**config.mk**
```make
export PLATFORM = ihp-sg13g2
export DESIGN_NAME = mmio_arbiter
export DESIGN_NICKNAME = d
export VERILOG_FILES = /design/src/rtl/mmio_arbiter_pkg.sv /design/src/rtl/mmio_arbiter_watchdog.sv /design/src/rtl/mmio_arbiter.sv
export SDC_FILE = /design/constraint.sdc
export NUM_CORES = 1
export LEC_CHECK = 0
export ABC_AREA = 1
export BUFFER_PORTS_ARGS = -buffer_cell sg13g2_buf_2
export CAP_MARGIN = 15
export CORE_UTILIZATION = 45
export CTS_BUF_LIST = sg13g2_buf_8
export DETAILED_ROUTE_END_ITERATION = 12
export PLACE_DENSITY = 0.8
export SYNTH_ARGS = -nofsm -noshare
export SYNTH_HDL_FRONTEND = slang
export SYNTH_SLANG_ARGS = --single-unit
```
**constraint.sdc**
```tcl
create_clock -name S_AXI_ACLK -period 0.8 [get_ports S_AXI_ACLK]
set_input_delay 0.16 -clock S_AXI_ACLK [delete_from_list [all_inputs] [get_ports S_AXI_ACLK]]
set_output_delay 0.16 -clock S_AXI_ACLK [all_outputs]
set_load 0.005 [all_outputs]
```
**src/rtl/mmio_arbiter_pkg.sv**
```systemverilog
// -----------------------------------------------------------------------------
// mmio_arbiter_pkg
//   Shared types and constants for the MMIO arbiter.
//   - mmio_arbiter_state_t : arbiter FSM states (IDLE, BUSY, RESP)
//   - mmio_channel_t       : upstream channel identifier (READ, WRITE)
//   - AXI4_LITE_*_WIDTH    : default address/data widths of the AXI4-Lite side
//   - MMIO_TIMEOUT_DATA_DEFAULT : read data returned by a timed-out read
// -----------------------------------------------------------------------------
package mmio_arbiter_pkg;

    localparam int AXI4_LITE_ADDRESS_WIDTH = 32;
    localparam int AXI4_LITE_DATA_WIDTH    = 32;

    localparam logic [31:0] MMIO_TIMEOUT_DATA_DEFAULT = 32'hDEAD_BEEF;

    typedef enum logic [1:0] {
        IDLE = 2'd0,
        BUSY = 2'd1,
        RESP = 2'd2
    } mmio_arbiter_state_t;

    typedef enum logic {
        READ  = 1'b0,
        WRITE = 1'b1
    } mmio_channel_t;

    // Round-robin helper: the channel that gets priority after a grant.
    function automatic mmio_channel_t other_channel(input mmio_channel_t channel);
        return (channel == READ) ? WRITE : READ;
    endfunction

endpackage

```
**src/rtl/mmio_arbiter_watchdog.sv**
```systemverilog
// -----------------------------------------------------------------------------
// mmio_watchdog
//   Transaction watchdog for mmio_arbiter. Only compiled when the macro
//   MMIO_ARBITER_TIMEOUT_EN is defined.
//   Ports:
//     clk     : clock, positive edge
//     rst_n   : asynchronous active-low reset
//     clear   : synchronous clear of the cycle counter
//     enable  : count this cycle (arbiter is waiting on the target)
//     expired : this enabled cycle is the TIMEOUT_CYCLES-th since clear
// -----------------------------------------------------------------------------
`ifdef MMIO_ARBITER_TIMEOUT_EN
module mmio_watchdog #(
    parameter int TIMEOUT_CYCLES = 1024
) (
    input  logic clk,
    input  logic rst_n,
    input  logic clear,
    input  logic enable,
    output logic expired
);

    localparam int COUNT_WIDTH = $clog2(TIMEOUT_CYCLES + 1);
    // The counter holds the number of enabled cycles already completed, so
    // the TIMEOUT_CYCLES-th enabled cycle sees TIMEOUT_CYCLES-1 and expires
    // in that same cycle, letting the arbiter leave BUSY on its edge.
    localparam logic [COUNT_WIDTH-1:0] LAST_COUNT = COUNT_WIDTH'(TIMEOUT_CYCLES - 1);

    logic [COUNT_WIDTH-1:0] count_reg;

    always_ff @(posedge clk or negedge rst_n) begin
        if (!rst_n) begin
            count_reg <= '0;
        end else if (clear) begin
            count_reg <= '0;
        end else if (enable && !expired) begin
            count_reg <= count_reg + COUNT_WIDTH'(1);
        end
    end

    assign expired = enable && (count_reg == LAST_COUNT);

endmodule
`endif

```
**src/rtl/mmio_arbiter.sv**
```systemverilog
// -----------------------------------------------------------------------------
// mmio_arbiter
//   Shares one downstream req/ack MMIO port between the read and write
//   request channels of the AXI4-Lite slave. Round-robin arbitration, one
//   transaction outstanding, single-cycle registered ack to the winner.
//   Optional watchdog (macro MMIO_ARBITER_TIMEOUT_EN) forces completion of a
//   transaction after TIMEOUT_CYCLES cycles in BUSY.
//   Ports:
//     S_AXI_ACLK, S_AXI_ARESETN        : clock, async active-low reset
//     read_req/read_address            : upstream read request (held to ack)
//     read_ack/read_data               : read completion pulse + held data
//     write_req/write_address/write_data : upstream write request
//     write_ack                        : write completion pulse
//     mmio_req/mmio_write/mmio_address/mmio_wdata : downstream request
//     mmio_ack/mmio_rdata              : downstream completion + read data
//     timeout_error/timeout_clear      : sticky timeout flag and its clear
//   All outputs come straight from registers.
// -----------------------------------------------------------------------------
module mmio_arbiter
    import mmio_arbiter_pkg::*;
#(
    parameter int ADDRESS_WIDTH  = AXI4_LITE_ADDRESS_WIDTH,
    parameter int DATA_WIDTH     = AXI4_LITE_DATA_WIDTH,
    parameter int TIMEOUT_CYCLES = 1024,
    parameter logic [DATA_WIDTH-1:0] TIMEOUT_DATA = DATA_WIDTH'(MMIO_TIMEOUT_DATA_DEFAULT)
) (
    input  logic                     S_AXI_ACLK,
    input  logic                     S_AXI_ARESETN,
    input  logic                     read_req,
    input  logic [ADDRESS_WIDTH-1:0] read_address,
    output logic                     read_ack,
    output logic [DATA_WIDTH-1:0]    read_data,
    input  logic                     write_req,
    input  logic [ADDRESS_WIDTH-1:0] write_address,
    input  logic [DATA_WIDTH-1:0]    write_data,
    output logic                     write_ack,
    output logic                     mmio_req,
    output logic                     mmio_write,
    output logic [ADDRESS_WIDTH-1:0] mmio_address,
    output logic [DATA_WIDTH-1:0]    mmio_wdata,
    input  logic                     mmio_ack,
    input  logic [DATA_WIDTH-1:0]    mmio_rdata,
    output logic                     timeout_error,
    input  logic                     timeout_clear
);

    mmio_arbiter_state_t       state_reg, state_next;
    mmio_channel_t             pointer_reg, pointer_next;
    mmio_channel_t             grant_reg, grant_next;
    mmio_channel_t             winner;
    logic                      mmio_req_reg, mmio_req_next;
    logic                      mmio_write_reg, mmio_write_next;
    logic [ADDRESS_WIDTH-1:0]  mmio_address_reg, mmio_address_next;
    logic [DATA_WIDTH-1:0]     mmio_wdata_reg, mmio_wdata_next;
    logic [DATA_WIDTH-1:0]     read_data_reg, read_data_next;
    logic                      read_ack_reg, read_ack_next;
    logic                      write_ack_reg, write_ack_next;
    logic                      complete;

`ifdef MMIO_ARBITER_TIMEOUT_EN
    logic                      expired;
    logic                      timeout_error_reg, timeout_error_next;

    mmio_watchdog #(
        .TIMEOUT_CYCLES (TIMEOUT_CYCLES)
    ) u_watchdog (
        .clk     (S_AXI_ACLK),
        .rst_n   (S_AXI_ARESETN),
        .clear   (state_reg != BUSY),
        .enable  (state_reg == BUSY),
        .expired (expired)
    );

    // A target ack in the expiry cycle wins: it is a normal completion.
    assign complete = mmio_ack || expired;
`else
    logic                      unused_timeout_cfg;

    assign complete           = mmio_ack;
    assign unused_timeout_cfg = timeout_clear ^ (^TIMEOUT_DATA) ^ (TIMEOUT_CYCLES > 0);
`endif

    always_comb begin
        state_next        = state_reg;
        pointer_next      = pointer_reg;
        grant_next        = grant_reg;
        mmio_req_next     = mmio_req_reg;
        mmio_write_next   = mmio_write_reg;
        mmio_address_next = mmio_address_reg;
        mmio_wdata_next   = mmio_wdata_reg;
        read_data_next    = read_data_reg;
        read_ack_next     = 1'b0;
        write_ack_next    = 1'b0;
        winner            = pointer_reg;
`ifdef MMIO_ARBITER_TIMEOUT_EN
        // Clear first so that a timeout in the same cycle overrides it.
        timeout_error_next = timeout_error_reg && !timeout_clear;
`endif

        case (state_reg)
            IDLE: begin
                if (read_req && !write_req) begin
                    winner = READ;
                end else if (write_req && !read_req) begin
                    winner = WRITE;
                end
                if (read_req || write_req) begin
                    grant_next        = winner;
                    mmio_req_next     = 1'b1;
                    mmio_write_next   = (winner == WRITE);
                    mmio_address_next = (winner == WRITE) ? write_address : read_address;
                    if (winner == WRITE) begin
                        mmio_wdata_next = write_data;
                    end
                    pointer_next      = other_channel(winner);
                    state_next        = BUSY;
                end
            end

            BUSY: begin
                if (complete) begin
                    mmio_req_next = 1'b0;
                    state_next    = RESP;
                    // The ack is registered here so it is high during RESP.
                    if (grant_reg == READ) begin
                        read_ack_next  = 1'b1;
                        read_data_next = mmio_ack ? mmio_rdata : TIMEOUT_DATA;
                    end else begin
                        write_ack_next = 1'b1;
                    end
`ifdef MMIO_ARBITER_TIMEOUT_EN
                    if (!mmio_ack) begin
                        timeout_error_next = 1'b1;
                    end
`endif
                end
            end

            RESP: begin
                state_next = IDLE;
            end

            default: begin
                state_next = IDLE;
            end
        endcase
    end

    always_ff @(posedge S_AXI_ACLK or negedge S_AXI_ARESETN) begin
        if (!S_AXI_ARESETN) begin
            state_reg        <= IDLE;
            pointer_reg      <= WRITE;
            grant_reg        <= READ;
            mmio_req_reg     <= 1'b0;
            mmio_write_reg   <= 1'b0;
            mmio_address_reg <= '0;
            mmio_wdata_reg   <= '0;
            read_data_reg    <= '0;
            read_ack_reg     <= 1'b0;
            write_ack_reg    <= 1'b0;
        end else begin
            state_reg        <= state_next;
            pointer_reg      <= pointer_next;
            grant_reg        <= grant_next;
            mmio_req_reg     <= mmio_req_next;
            mmio_write_reg   <= mmio_write_next;
            mmio_address_reg <= mmio_address_next;
            mmio_wdata_reg   <= mmio_wdata_next;
            read_data_reg    <= read_data_next;
            read_ack_reg     <= read_ack_next;
            write_ack_reg    <= write_ack_next;
        end
    end

`ifdef MMIO_ARBITER_TIMEOUT_EN
    always_ff @(posedge S_AXI_ACLK or negedge S_AXI_ARESETN) begin
        if (!S_AXI_ARESETN) begin
            timeout_error_reg <= 1'b0;
        end else begin
            timeout_error_reg <= timeout_error_next;
        end
    end

    assign timeout_error = timeout_error_reg;
`else
    assign timeout_error = 1'b0;
`endif

    assign mmio_req     = mmio_req_reg;
    assign mmio_write   = mmio_write_reg;
    assign mmio_address = mmio_address_reg;
    assign mmio_wdata   = mmio_wdata_reg;
    assign read_data    = read_data_reg;
    assign read_ack     = read_ack_reg;
    assign write_ack    = write_ack_reg;

endmodule

```
Word level (Yosys, flattened, before mapping):

Cells that the tools add are included.
W data, S select, Z words.

* register bits after elaboration: 103
* input port bits: 134
* output and inout bits: 101
* logic and storage cells: 42

* eq/ne operators: 3
* muxes and demuxes: 17
* bitwise operators: 1
* reductions and logical operators: 12

Operator list (number)
* $mux W32: 1
* $mux W1: 12
* $reduce_and A3 Y1: 3
* $mux W2: 2
* $ne A2 B2 Y1 const B: 2
* $pmux W2 S2: 1
* $reduce_and A2 Y1: 2
* $eq A2 B1 Y1 const B: 1
* $logic_and A1 B1 Y1: 2
* $logic_not A1 Y1: 2
* $logic_not A2 Y1: 1
* $pmux W1 S2: 1
* $reduce_bool A2 Y1: 1
* $logic_or A1 B1 Y1: 1
* $not A1 Y1: 1

Longest topological paths before layout:

Gate-level depths: netlist of the first run.

* word-level depth: 6
* depth in mapped cells: 9
* gate-level depth less buffers: 7

Worst setup path before layout of the first run:

OpenSTA, ideal clock, no wires.

* path type: flip-flop to flip-flop
* from: register state_reg[1]
* to: register mmio_wdata_reg[15], in the netlist mmio_wdata[15]
* library setup time: 121 ps
* arrival: 750 ps
* data required time: 679 ps
* slack: -71 ps
* cell stages (with the launch flop): 10
* buffers on the path: 3
* clock period less this slack: 871 ps
* cells stage by stage: dfrbpq_1 > inv_1 > nand2_1 > a21oi_1 > buf_4 > nand2_2 > buf_8 > buf_4 > nand2_1 > o21ai_1

* word-level cells in the longest chain between the ends: 2

Ends and longest elaborated chain
* from (decl): line mmio_arbiter.sv:47 `mmio_arbiter_state_t state_reg, state_next;`
* from (signal assigned): line mmio_arbiter.sv:162 `state_reg <= state_next;`
* $logic_not A2 Y1
* $reduce_and A3 Y1 (no line)
* to (signal assigned): line mmio_arbiter.sv:168 `mmio_wdata_reg <= mmio_wdata_next;`
* to (decl): line mmio_arbiter.sv:54 `logic [DATA_WIDTH-1:0] mmio_wdata_reg, mmio_wdata_next;`

No other way between the ends.
A chain may end at the register's enable or synchronous reset.

Worst setup path after layout of the first run:

* from: register pointer_reg
* to: register mmio_address_reg[6], in the netlist mmio_address[6]

* word-level cells in the longest chain between the ends: 4

Ends and longest elaborated chain
* from (decl): line mmio_arbiter.sv:48 `mmio_channel_t pointer_reg, pointer_next;`
* from (signal assigned): line mmio_arbiter.sv:163 `pointer_reg <= pointer_next;`
* $mux W1: line mmio_arbiter.sv:104 `end else if (write_req && !read_req) begin`
* $mux W1: line mmio_arbiter.sv:102 `if (read_req && !write_req) begin`
* $mux W1: line mmio_arbiter.sv:100 `case (state_reg)`
* $mux W32: line mmio_arbiter.sv:111 `mmio_address_next = (winner == WRITE) ? write_address : read_address;`
* to (signal assigned): line mmio_arbiter.sv:167 `mmio_address_reg <= mmio_address_next;`
* to (decl): line mmio_arbiter.sv:53 `logic [ADDRESS_WIDTH-1:0] mmio_address_reg, mmio_address_next;`

No other way between the ends. The select of a mux whose other input is x is not followed.

==> results of run 1 <==
==> final cells by class <==
type	count	area (sq um)	share of cell area, %
flip-flops and latches	103	5050	39.0
inverters	138	789	6.10
repair buffers	326	4010	31.0
clock inverters	9	49.0	0.379
clock buffers	17	401	3.10
tie cells	1	7.26	0.0561
multi-input cells	303	2630	20.3
==> cell families (layout without fill, tap and decap cells) <==
| group | after synthesis | after routing | synth area share [%] |
|---|---|---|---|
| AOI/OAI and AO/OA | 69 | 69 | 7.28 |
| DFF | 103 | 103 | 58.3 |
| buffers and inverters | 170 | 490 | 13.2 |
| and+or+nand+nor | 234 | 234 | 21.1 |
| other | 1 | 1 | 0.0839 |
==> worst max path at each step <==
stage | end | start | slack, ns
2_1_floorplan | mmio_wdata[10]$_DFFE_PN0P_ | state_reg[1]$_DFFE_PN0P_ | -0.07
3_3_place_gp | mmio_address[14]$_DFFE_PN0P_ | read_req | -0.18
3_5_place_dp | mmio_address[9]$_DFFE_PN0P_ | read_req | -0.24
4_1_cts | mmio_wdata[3]$_DFFE_PN0P_ | state_reg[0]$_DFFE_PN0P_ | -0.12
5_1_grt | read_data[16]$_DFFE_PN0P_ | state_reg[1]$_DFFE_PN0P_ | -0.20
6_report | mmio_address[6]$_DFFE_PN0P_ | pointer_reg$_DFFE_PN1P_ | -0.14
==> layout by cell type (no fill, tap or decap) <==
cell type  count
buf_1         23
buf_2        246
dfrbpq_2       2
a21oi_2        1
nand2_2       49
dfrbpq_1     101
inv_2          5
nand3_1       64
inv_16         1
nand2_1      119
nor2_2         1
buf_16        18
o21ai_1       67
tielo          1
buf_8         42
a21o_1         1
inv_1        141
buf_4         14
nor2_1         1
==> metal layers <==
metal   share of wire (%)  wire (microns)  up-vias  GRT usage [%]
Metal1                  -               -     2447              -
Metal2                 54           11800     2036           23.2
Metal3                 43            9380      103           14.7
Metal4                2.5             532        0              0
Metal5                  0               0        -              0
==> synthesized netlist by cell type, drive strengths merged <==
library cell	n	area share (%)
inv	138	8.8
dfrbpq	103	58
nand3	64	6.7
nor2	2	0.21
buf	32	4.4
o21ai	67	7.0
nand2	168	14
a21oi	1	0.10
tielo	1	0.084
a21o	1	0.15
==> per-stage QoR <==
stage	std cells	TNS [ns]	area, sq um	setup slack, ns	hold WS (ns)
final	897	-8.82	12900	-0.138	0.102
after global routing	897	-15.07	12900	-0.200	0.0807
after CTS	899	-7.48	12600	-0.118	0.0873
after detailed placement	865	-14.43	11400	-0.236	0.280
after global placement	865	-12.14	11400	-0.180	0.275
after floorplan	577	-1.98	8660	-0.0662	0.241
==> critical path, stage by stage (launching register included) <==
cell and delay [ns]:
dfrbpq_2 0.20, nand2_2 0.05, nand2_2 0.04, nand2_2 0.08, buf_8 0.11, buf_2 0.12
nand2_1 0.07, nand3_1 0.11, nand2_2 0.05
==> where the power goes <==
part / switching [W] / internal [W] / total [W]
clock network: 0.00129 / 0.00158 / 0.00288
logic: 0.00333 / 0.00442 / 0.00775
registers: 0.000896 / 0.0103 / 0.0112
==> repair_timing <==
item                       4_1_cts  5_1_grt
resized for setup               93       36
setup endpoints to repair      100      102
setup buffers                    8        3
hold buffers                     0        0
pin swaps                       33       37
==> flow_summary.json, run 1 <==
{
  "ios": 235,
  "cp.arrival_ns": 1.05,
  "h-tree-depth": 4,
  "tightest_slew_ns": 0.203,
  "core-area_sq_um": 18800,
  "max_freq_ghz": 1.07,
  "cts_buffers": 17,
  "drv_fanout": 1,
  "syn-num-nets": 711,
  "synth_seq_cells": 103,
  "dp_hpwl_microns": 16800,
  "synth_cell_type_count": 16,
  "power_w": 0.0218,
  "antenna_left": 0,
  "crit_required_ns": 0.91,
  "cts_root_buf": "buf_8",
  "slew_headroom_pct": 91.9,
  "worstSetupPathType": "reg2reg",
  "yosysWarningCount": 1,
  "setup_viol": 100,
  "layout-drive-gt1-share_pct": 42.3,
  "grt_max_degree": 17,
  "min_path_cells": 3,
  "first_global_vias": 4633,
  "period_needed_ns": 0.938,
  "rows": 36,
  "regToRegSetupSlack_ns": -0.14,
  "clock-sinks": 103,
  "route.detailed.wl_per_inst_microns": 24.2,
  "r2r_cells": 8,
  "drtIter0Drc": 229,
  "antenna_cells": 0,
  "start_kind": "flop",
  "die_width_microns": 174,
  "finalHoldViolCount": 0,
  "gp_congestion": 0.592,
  "p_per_area_nw_per_um2": 1690,
  "whs_endpoint": "read_data[30]$_DFFE_PN0P_",
  "syn_area_per_cell_sq_um": 15.0,
  "nets": 1024,
  "postLayoutSetupSlackWorst_ns": -0.138,
  "first_pass_iters": 4,
  "r2r-start": "pointer_reg$_DFFE_PN1P_",
  "final.period_utilization_pct": 117,
  "drt_wl_total_microns": 21700,
  "rsz0062_at_grt": "yes",
  "yosysSeqAreaShare_pct": 58.3,
  "post_drt_via_cell_ratio": 5.11,
  "hold_path_class": "in2reg",
  "max-cap-violations": 0,
  "die_area_sq_um": 30200,
  "grt_util_all_layers_pct": 9.23,
  "r2r_end": "mmio_address[6]$_DFFE_PN0P_",
  "syn_inst": 577,
  "vias": 4586,
  "path_max_fanout": 8,
  "drcViolationCount": 0,
  "violations": "max-fanout violations, negative setup slack",
  "clk_latency_ns": 0.23,
  "status": "complete, but fails checks",
  "ir_drop_mv": 23.7,
  "path_clk_slew_ns": 0.04,
  "cts_tree": "done",
  "initial_core_util_pct": 46.0,
  "fp.dieH_microns": 174,
  "fillers": 888,
  "worstHoldStart": "mmio_rdata[30]",
  "clock_tree.buffer_depth": 2,
  "grt_pass1_wl_microns": 32000,
  "leakagePower_nw": 485,
  "final_core_util_pct": 68.8,
  "synth_area_sq_um": 8650,
  "taps": 0,
  "numPortBuffers": 232,
  "drv_slew": 0,
  "antenna_found_initial": 0,
  "crit_path_end_kind": "flop",
  "fin_worst_skew_ns": 0.00526,
  "grt-ovfl-total": 0,
  "synthToLayoutAreaGrowth_pct": 49.5
}
Note: power is estimated with default switching activity, not from simulation.
==> run 2: changes to the inputs <==
--- a/config.mk
+++ b/config.mk
@@ -8,6 +8,7 @@
 export ABC_AREA = 1
 export BUFFER_PORTS_ARGS = -buffer_cell sg13g2_buf_2
 export CAP_MARGIN = 15
+export CORE_MARGIN = 18
 export CORE_UTILIZATION = 45
 export CTS_BUF_LIST = sg13g2_buf_8
 export DETAILED_ROUTE_END_ITERATION = 12
==> constraint.sdc (replaced) <==
create_clock -name S_AXI_ACLK -period 0.8 [get_ports S_AXI_ACLK]
set_input_delay 0.08 -clock S_AXI_ACLK [delete_from_list [all_inputs] [get_ports S_AXI_ACLK]]
set_output_delay 0.08 -clock S_AXI_ACLK [all_outputs]
set_load 0.005 [all_outputs]
==> run 2 against run 1 <==
  * The flow still finishes with violations (max-fanout violations, negative setup slack)
  * Clock skew is 0.0030 ns lower
  * Utilization is 0.40 points lower
  * Sequential power hardly changed
  * Clock power is 2% lower
  * Via count is 1.5% lower
  * Cell area is 0.59% lower
  * First-iteration DRC count is 23% lower
  * Power is 0.87% lower
  * Sequential share of layout area is 0.22 points higher
  * Critical path type unchanged
==> flow_summary.json, run 2 (synthesis gave the netlist of run 1 again) <==
{
  "fp.dieH_microns": 175,
  "post_drt_via_cell_ratio": 5.01,
  "antenna_found_initial": 0,
  "max_freq_ghz": 1.06,
  "final.period_utilization_pct": 118,
  "grt-ovfl-total": 0,
  "clk_latency_ns": 0.22,
  "dpl_cell_area_sq_um": 11300,
  "drt_wl_total_microns": 21600,
  "start_kind": "flop",
  "core-area_sq_um": 18800,
  "crit_required_ns": 0.90,
  "clock_tree.buffer_depth": 2,
  "drv_slew": 0,
  "nets": 1029,
  "drtIter0Drc": 176,
  "r2r-start": "state_reg[1]$_DFFE_PN0P_",
  "violations": "max-fanout violations, negative setup slack",
  "numPortBuffers": 232,
  "pre_cts_slack_ns": -0.158,
  "p_per_area_nw_per_um2": 1680,
  "setup_viol": 98,
  "antenna_left": 0,
  "ir_drop_mv": 13.0,
  "place_inst": 864,
  "fin_worst_skew_ns": 0.00227,
  "layout.cells.most_common": "buf_2",
  "h-tree-depth": 4,
  "rows": 36,
  "period_needed_ns": 0.941,
  "path_max_fanout": 5,
  "max-cap-violations": 0,
  "die_area_sq_um": 30500,
  "regToRegSetupSlack_ns": -0.14,
  "first_global_vias": 4649,
  "cp.arrival_ns": 1.05,
  "status": "complete, but fails checks",
  "seqPwrFrac_pct": 51.5,
  "fin_cells": 902,
  "hold_path_class": "in2reg",
  "final_cell_mix": "buf_2 (246), nand2_1 (148), inv_1 (140)",
  "multi_input_area_sq_um": 2530,
  "vias": 4515,
  "route.detailed.wl_per_inst_microns": 24.0,
  "antenna_cells": 0,
  "switching_power_w": 0.00535,
  "crit_path_end_kind": "flop",
  "crit_start": "state_reg[1]$_DFFE_PN0P_",
  "seqCellArea_sq_um": 5050,
  "cts_root_buf": "buf_8",
  "drcViolationCount": 0,
  "combPwrFrac_pct": 35.5,
  "synthToLayoutAreaGrowth_pct": 48.6,
  "worstSetupPathType": "reg2reg",
  "gp_congestion": 0.600,
  "leakagePower_nw": 486,
  "grt_max_degree": 17,
  "layout-drive-gt1-share_pct": 38.2,
  "initial_core_util_pct": 46.0,
  "cts_buffers": 17,
  "dp_hpwl_microns": 17100,
  "clock-sinks": 103,
  "fillers": 899,
  "sw_frac_of_total_pct": 24.7,
  "slew_headroom_pct": 91.8,
  "tightest_slew_ns": 0.207,
  "finalSetupTns_ns": -8.57,
  "cp-endpoint": "mmio_address[16]$_DFFE_PN0P_",
  "postLayoutSetupSlackWorst_ns": -0.141,
  "power.share.clock_pct": 13.0,
  "final_area_sq_um": 12900,
  "path_clk_slew_ns": 0.03,
  "grt_util_all_layers_pct": 9.27,
  "cts_tree": "done",
  "rsz0062_at_grt": "yes",
  "ios": 235,
  "finalHoldViolCount": 0,
  "r2r_cells": 9,
  "grt_pass1_wl_microns": 32300,
  "r2r_end": "mmio_address[16]$_DFFE_PN0P_",
  "die_width_microns": 175,
  "drv_fanout": 1,
  "taps": 0,
  "intPower_w": 0.0163,
  "first_pass_iters": 4
}
==> run 2: how the worst min path moves through the flow <==
stage / start / end / depth (start not counted)
6_report: write_data[19] / mmio_wdata[19]$_DFFE_PN0P_ / 3
5_1_grt: mmio_rdata[26] / read_data[26]$_DFFE_PN0P_ / 3
4_1_cts: write_data[1] / mmio_wdata[1]$_DFFE_PN0P_ / 3
3_5_place_dp: mmio_ack / state_reg[0]$_DFFE_PN0P_ / 2
3_3_place_gp: mmio_ack / state_reg[0]$_DFFE_PN0P_ / 2
2_1_floorplan: mmio_ack / state_reg[0]$_DFFE_PN0P_ / 1
==> run 2: power by group through the flow <==
stage | Combinational, W | Clock, W | Sequential [W]
6_report | 0.00769 | 0.00282 | 0.0111
5_1_grt | 0.00837 | 0.00307 | 0.0113
4_1_cts | 0.00704 | 0.00289 | 0.0111
3_5_place_dp | 0.00580 | 0 | 0.0111
3_3_place_gp | 0.00560 | 0 | 0.0111
2_1_floorplan | 0.00255 | 0 | 0.0111
==> run 2: what timing repair did <==
item / in CTS / in global routing
hold endpoints to repair: 1 / 0
hold buffers: 1 / 0
setup buffers: 6 / 9
gates resized for setup: 78 / 36
pin swaps: 36 / 16
setup endpoints to repair: 100 / 101
==> run 2: cell type report <==
cell class,instances,area share [%]
Clock buffer,17,3.12
Clock inverter,9,0.381
Inverter,138,6.18
Multi-Input combinational cell,303,19.6
Sequential cell,103,39.3
Tie cell,1,0.0564
Timing Repair Buffer,331,31.4
==> run 2: routing by layer <==
metal / wire (microns) / vias up / share of wire [%] / GRT usage (%)
Metal5: 0 / - / 0 / 0
Metal4: 506 / 0 / 2.3 / 0.312
Metal3: 9600 / 89 / 44 / 15.1
Metal1: - / 2460 / - / -
Metal2: 11500 / 1966 / 53 / 22.6
==> run 2: stage by stage <==
step | total power (W) | util, % | hold WS (ns)
final | 0.0217 | 68.4 | 0.0233
after global routing | 0.0228 | 68.4 | 0.00625
after CTS | 0.0211 | 66.4 | 0.00519
after detailed placement | 0.0169 | 60.0 | 0.239
after global placement | 0.0167 | 60.0 | 0.233
after floorplan | 0.0136 | - | 0.161
==> run 2: worst max-delay path, stage by stage (launching register included) <==
cell,delay [ns]
dfrbpq_2,0.19
inv_2,0.03
nand2_2,0.05
a21oi_2,0.07
buf_2,0.11
buf_16,0.10
buf_16,0.07
buf_16,0.06
nand3_1,0.08
nand2_1,0.06
==> run 3: changes to the inputs <==
--- a/config.mk
+++ b/config.mk
@@ -9,10 +9,10 @@
 export BUFFER_PORTS_ARGS = -buffer_cell sg13g2_buf_2
 export CAP_MARGIN = 15
 export CORE_MARGIN = 18
-export CORE_UTILIZATION = 45
+export CORE_UTILIZATION = 44
 export CTS_BUF_LIST = sg13g2_buf_8
 export DETAILED_ROUTE_END_ITERATION = 12
-export PLACE_DENSITY = 0.8
+export PLACE_DENSITY_LB_ADDON = 0.1
 export SYNTH_ARGS = -nofsm -noshare
 export SYNTH_HDL_FRONTEND = slang
 export SYNTH_SLANG_ARGS = --single-unit
==> run 3 against run 2 <==
  * The flow still finishes with violations (max-fanout violations, negative setup slack)
  * Critical path depth stayed put
  * Cell count is 0.22% lower
  * Via count is 1.0% lower
  * Combinational power is 6.0% lower
  * Global-route usage is 0.38 points lower
  * Routed wire length is 2.0% lower
  * Power is 2.0% lower
  * First-iteration DRC count is 5.7% lower
  * Hold slack worse by 0.0053 ns
  * Utilization is 1.9 points lower
  * Critical path type unchanged
  * Highest routed layer unchanged
==> flow_summary.json, run 3 (synthesis gave the netlist of run 1 again) <==
{
  "status": "complete, but fails checks",
  "violations": "max-fanout violations, negative setup slack",
  "tightest_slew_ns": 0.216,
  "path_max_fanout": 8,
  "regToRegSetupSlack_ns": -0.16,
  "slew_headroom_pct": 91.4,
  "max_freq_ghz": 1.04,
  "cts_tree": "done",
  "final_cell_mix": "buf_2 (245), nand2_1 (152), inv_1 (141)",
  "leakagePower_nw": 498,
  "die_area_sq_um": 31100,
  "start_kind": "flop",
  "hold_path_class": "in2reg",
  "hold_ws_ns": 0.0179,
  "drt_wl_total_microns": 21200,
  "crit_path_end_kind": "flop",
  "ios": 235,
  "clock-sinks": 103,
  "p_per_area_nw_per_um2": 1680,
  "vias": 4468,
  "cp.arrival_ns": 1.06,
  "pre_cts_slack_ns": -0.216,
  "crit_required_ns": 0.90,
  "drcViolationCount": 0,
  "dpl_cell_area_sq_um": 11300,
  "taps": 0,
  "layout.cells.most_common": "buf_2",
  "grt_max_degree": 17,
  "grt-ovfl-total": 0,
  "grt_pass1_wl_microns": 31400,
  "initial_core_util_pct": 45.5,
  "drtIter0Drc": 166,
  "drv_fanout": 1,
  "period_needed_ns": 0.963,
  "nets": 1027,
  "r2r_cells": 9,
  "dp_hpwl_microns": 17300,
  "antenna_cells": 0,
  "finalHoldViolCount": 0,
  "fin_worst_skew_ns": 0.00401,
  "cts_hold_buffers": 0,
  "wl_metal2_microns": 11300,
  "clock_tree.buffer_depth": 2,
  "min_path_cells": 2,
  "final_core_util_pct": 66.4,
  "first_global_vias": 4796,
  "gp_congestion": 0.560,
  "path_cells": "buf_2 > nor2_2 > nand2_2 > inv_2 > nand2_2 > buf_8 > buf_16 > buf_16 > o21ai_1",
  "layout-drive-gt1-share_pct": 37.9,
  "fp.dieH_microns": 176,
  "max-cap-violations": 0,
  "cts_buffers": 17,
  "rsz0062_at_grt": "yes",
  "route.detailed.wl_per_inst_microns": 23.6,
  "numPortBuffers": 232,
  "drv_slew": 0,
  "finalSetupTns_ns": -10.44,
  "final_area_sq_um": 12600,
  "post_drt_via_cell_ratio": 4.96,
  "postLayoutSetupSlackWorst_ns": -0.163,
  "antenna_left": 0,
  "synthToLayoutAreaGrowth_pct": 45.9,
  "slowest_delay_ns": 0.19,
  "cts_root_buf": "buf_8",
  "die_width_microns": 176,
  "clk_latency_ns": 0.23,
  "worstSetupPathType": "reg2reg",
  "rows": 36,
  "dr_wl_metal4_microns": 229,
  "crit_slowest_cell": "dfrbpq_2",
  "path_clk_slew_ns": 0.03,
  "final.period_utilization_pct": 120,
  "h-tree-depth": 4,
  "antenna_found_initial": 0,
  "ir_drop_mv": 65.1,
  "setup_viol": 100,
  "metal3_length_microns": 9640,
  "grt_util_all_layers_pct": 8.89,
  "first_pass_iters": 4,
  "core-area_sq_um": 19000
}
run 3: worst paths after layout:
check | start | end
max in group asynchronous | S_AXI_ARESETN | read_data[8]$_DFFE_PN0P_
min in group asynchronous | S_AXI_ARESETN | read_data[18]$_DFFE_PN0P_
worst min-delay path | mmio_ack | state_reg[0]$_DFFE_PN0P_
worst max register to register | state_reg[1]$_DFFE_PN0P_ | read_data[22]$_DFFE_PN0P_
worst min register to register | mmio_wdata[21]$_DFFE_PN0P_ | mmio_wdata[21]$_DFFE_PN0P_
worst max-delay path | state_reg[1]$_DFFE_PN0P_ | read_data[22]$_DFFE_PN0P_
run 3: worst max-delay path, delay by kind of cell (launching register included):
kind	cells	cell delay (ns)
buffers and inverters	5	0.38
AO/OA/AOI/OAI	1	0.07
flip-flops	1	0.19
AND/OR/NAND/NOR	3	0.20
run 3: power by group:
group / switching [W] / internal (W)
clock: 0.00125 / 0.00158
combinational: 0.00311 / 0.00412
sequential: 0.000838 / 0.0103
total: 0.00521 / 0.0160
run 3: area by class of cell:
type | instances | area (sq um)
clock buffer | 17 | 401
clock inverter | 9 | 49.0
fill | 985 | 6380
inverter | 138 | 773
multi-input combinational | 303 | 2510
sequential | 103 | 5050
tie | 1 | 7.26
timing repair buffer | 329 | 3840
run 3: layer usage:
| metal | share of wire (%) | GRT usage [%] | vias up |
|---|---|---|---|
| Metal5 | 0 | 0 | - |
| Metal4 | 1.1 | 0 | 0 |
| Metal3 | 45 | 14.9 | 52 |
| Metal2 | 53 | 21.4 | 1966 |
| Metal1 | - | - | 2450 |
run 3: metrics by stage:
stage | power, W | std cells
CTS | 0.0208 | 898
floorplan | 0.0136 | 577
global route | 0.0224 | 900
finish | 0.0212 | 900
global placement | 0.0169 | 861
detailed placement | 0.0171 | 864
run 3: repair_timing:
item,in CTS,in global routing
hold endpoints to repair,0,0
setup endpoints to repair,99,102
resized for setup,66,32
setup buffers,8,4
pin swaps,19,22
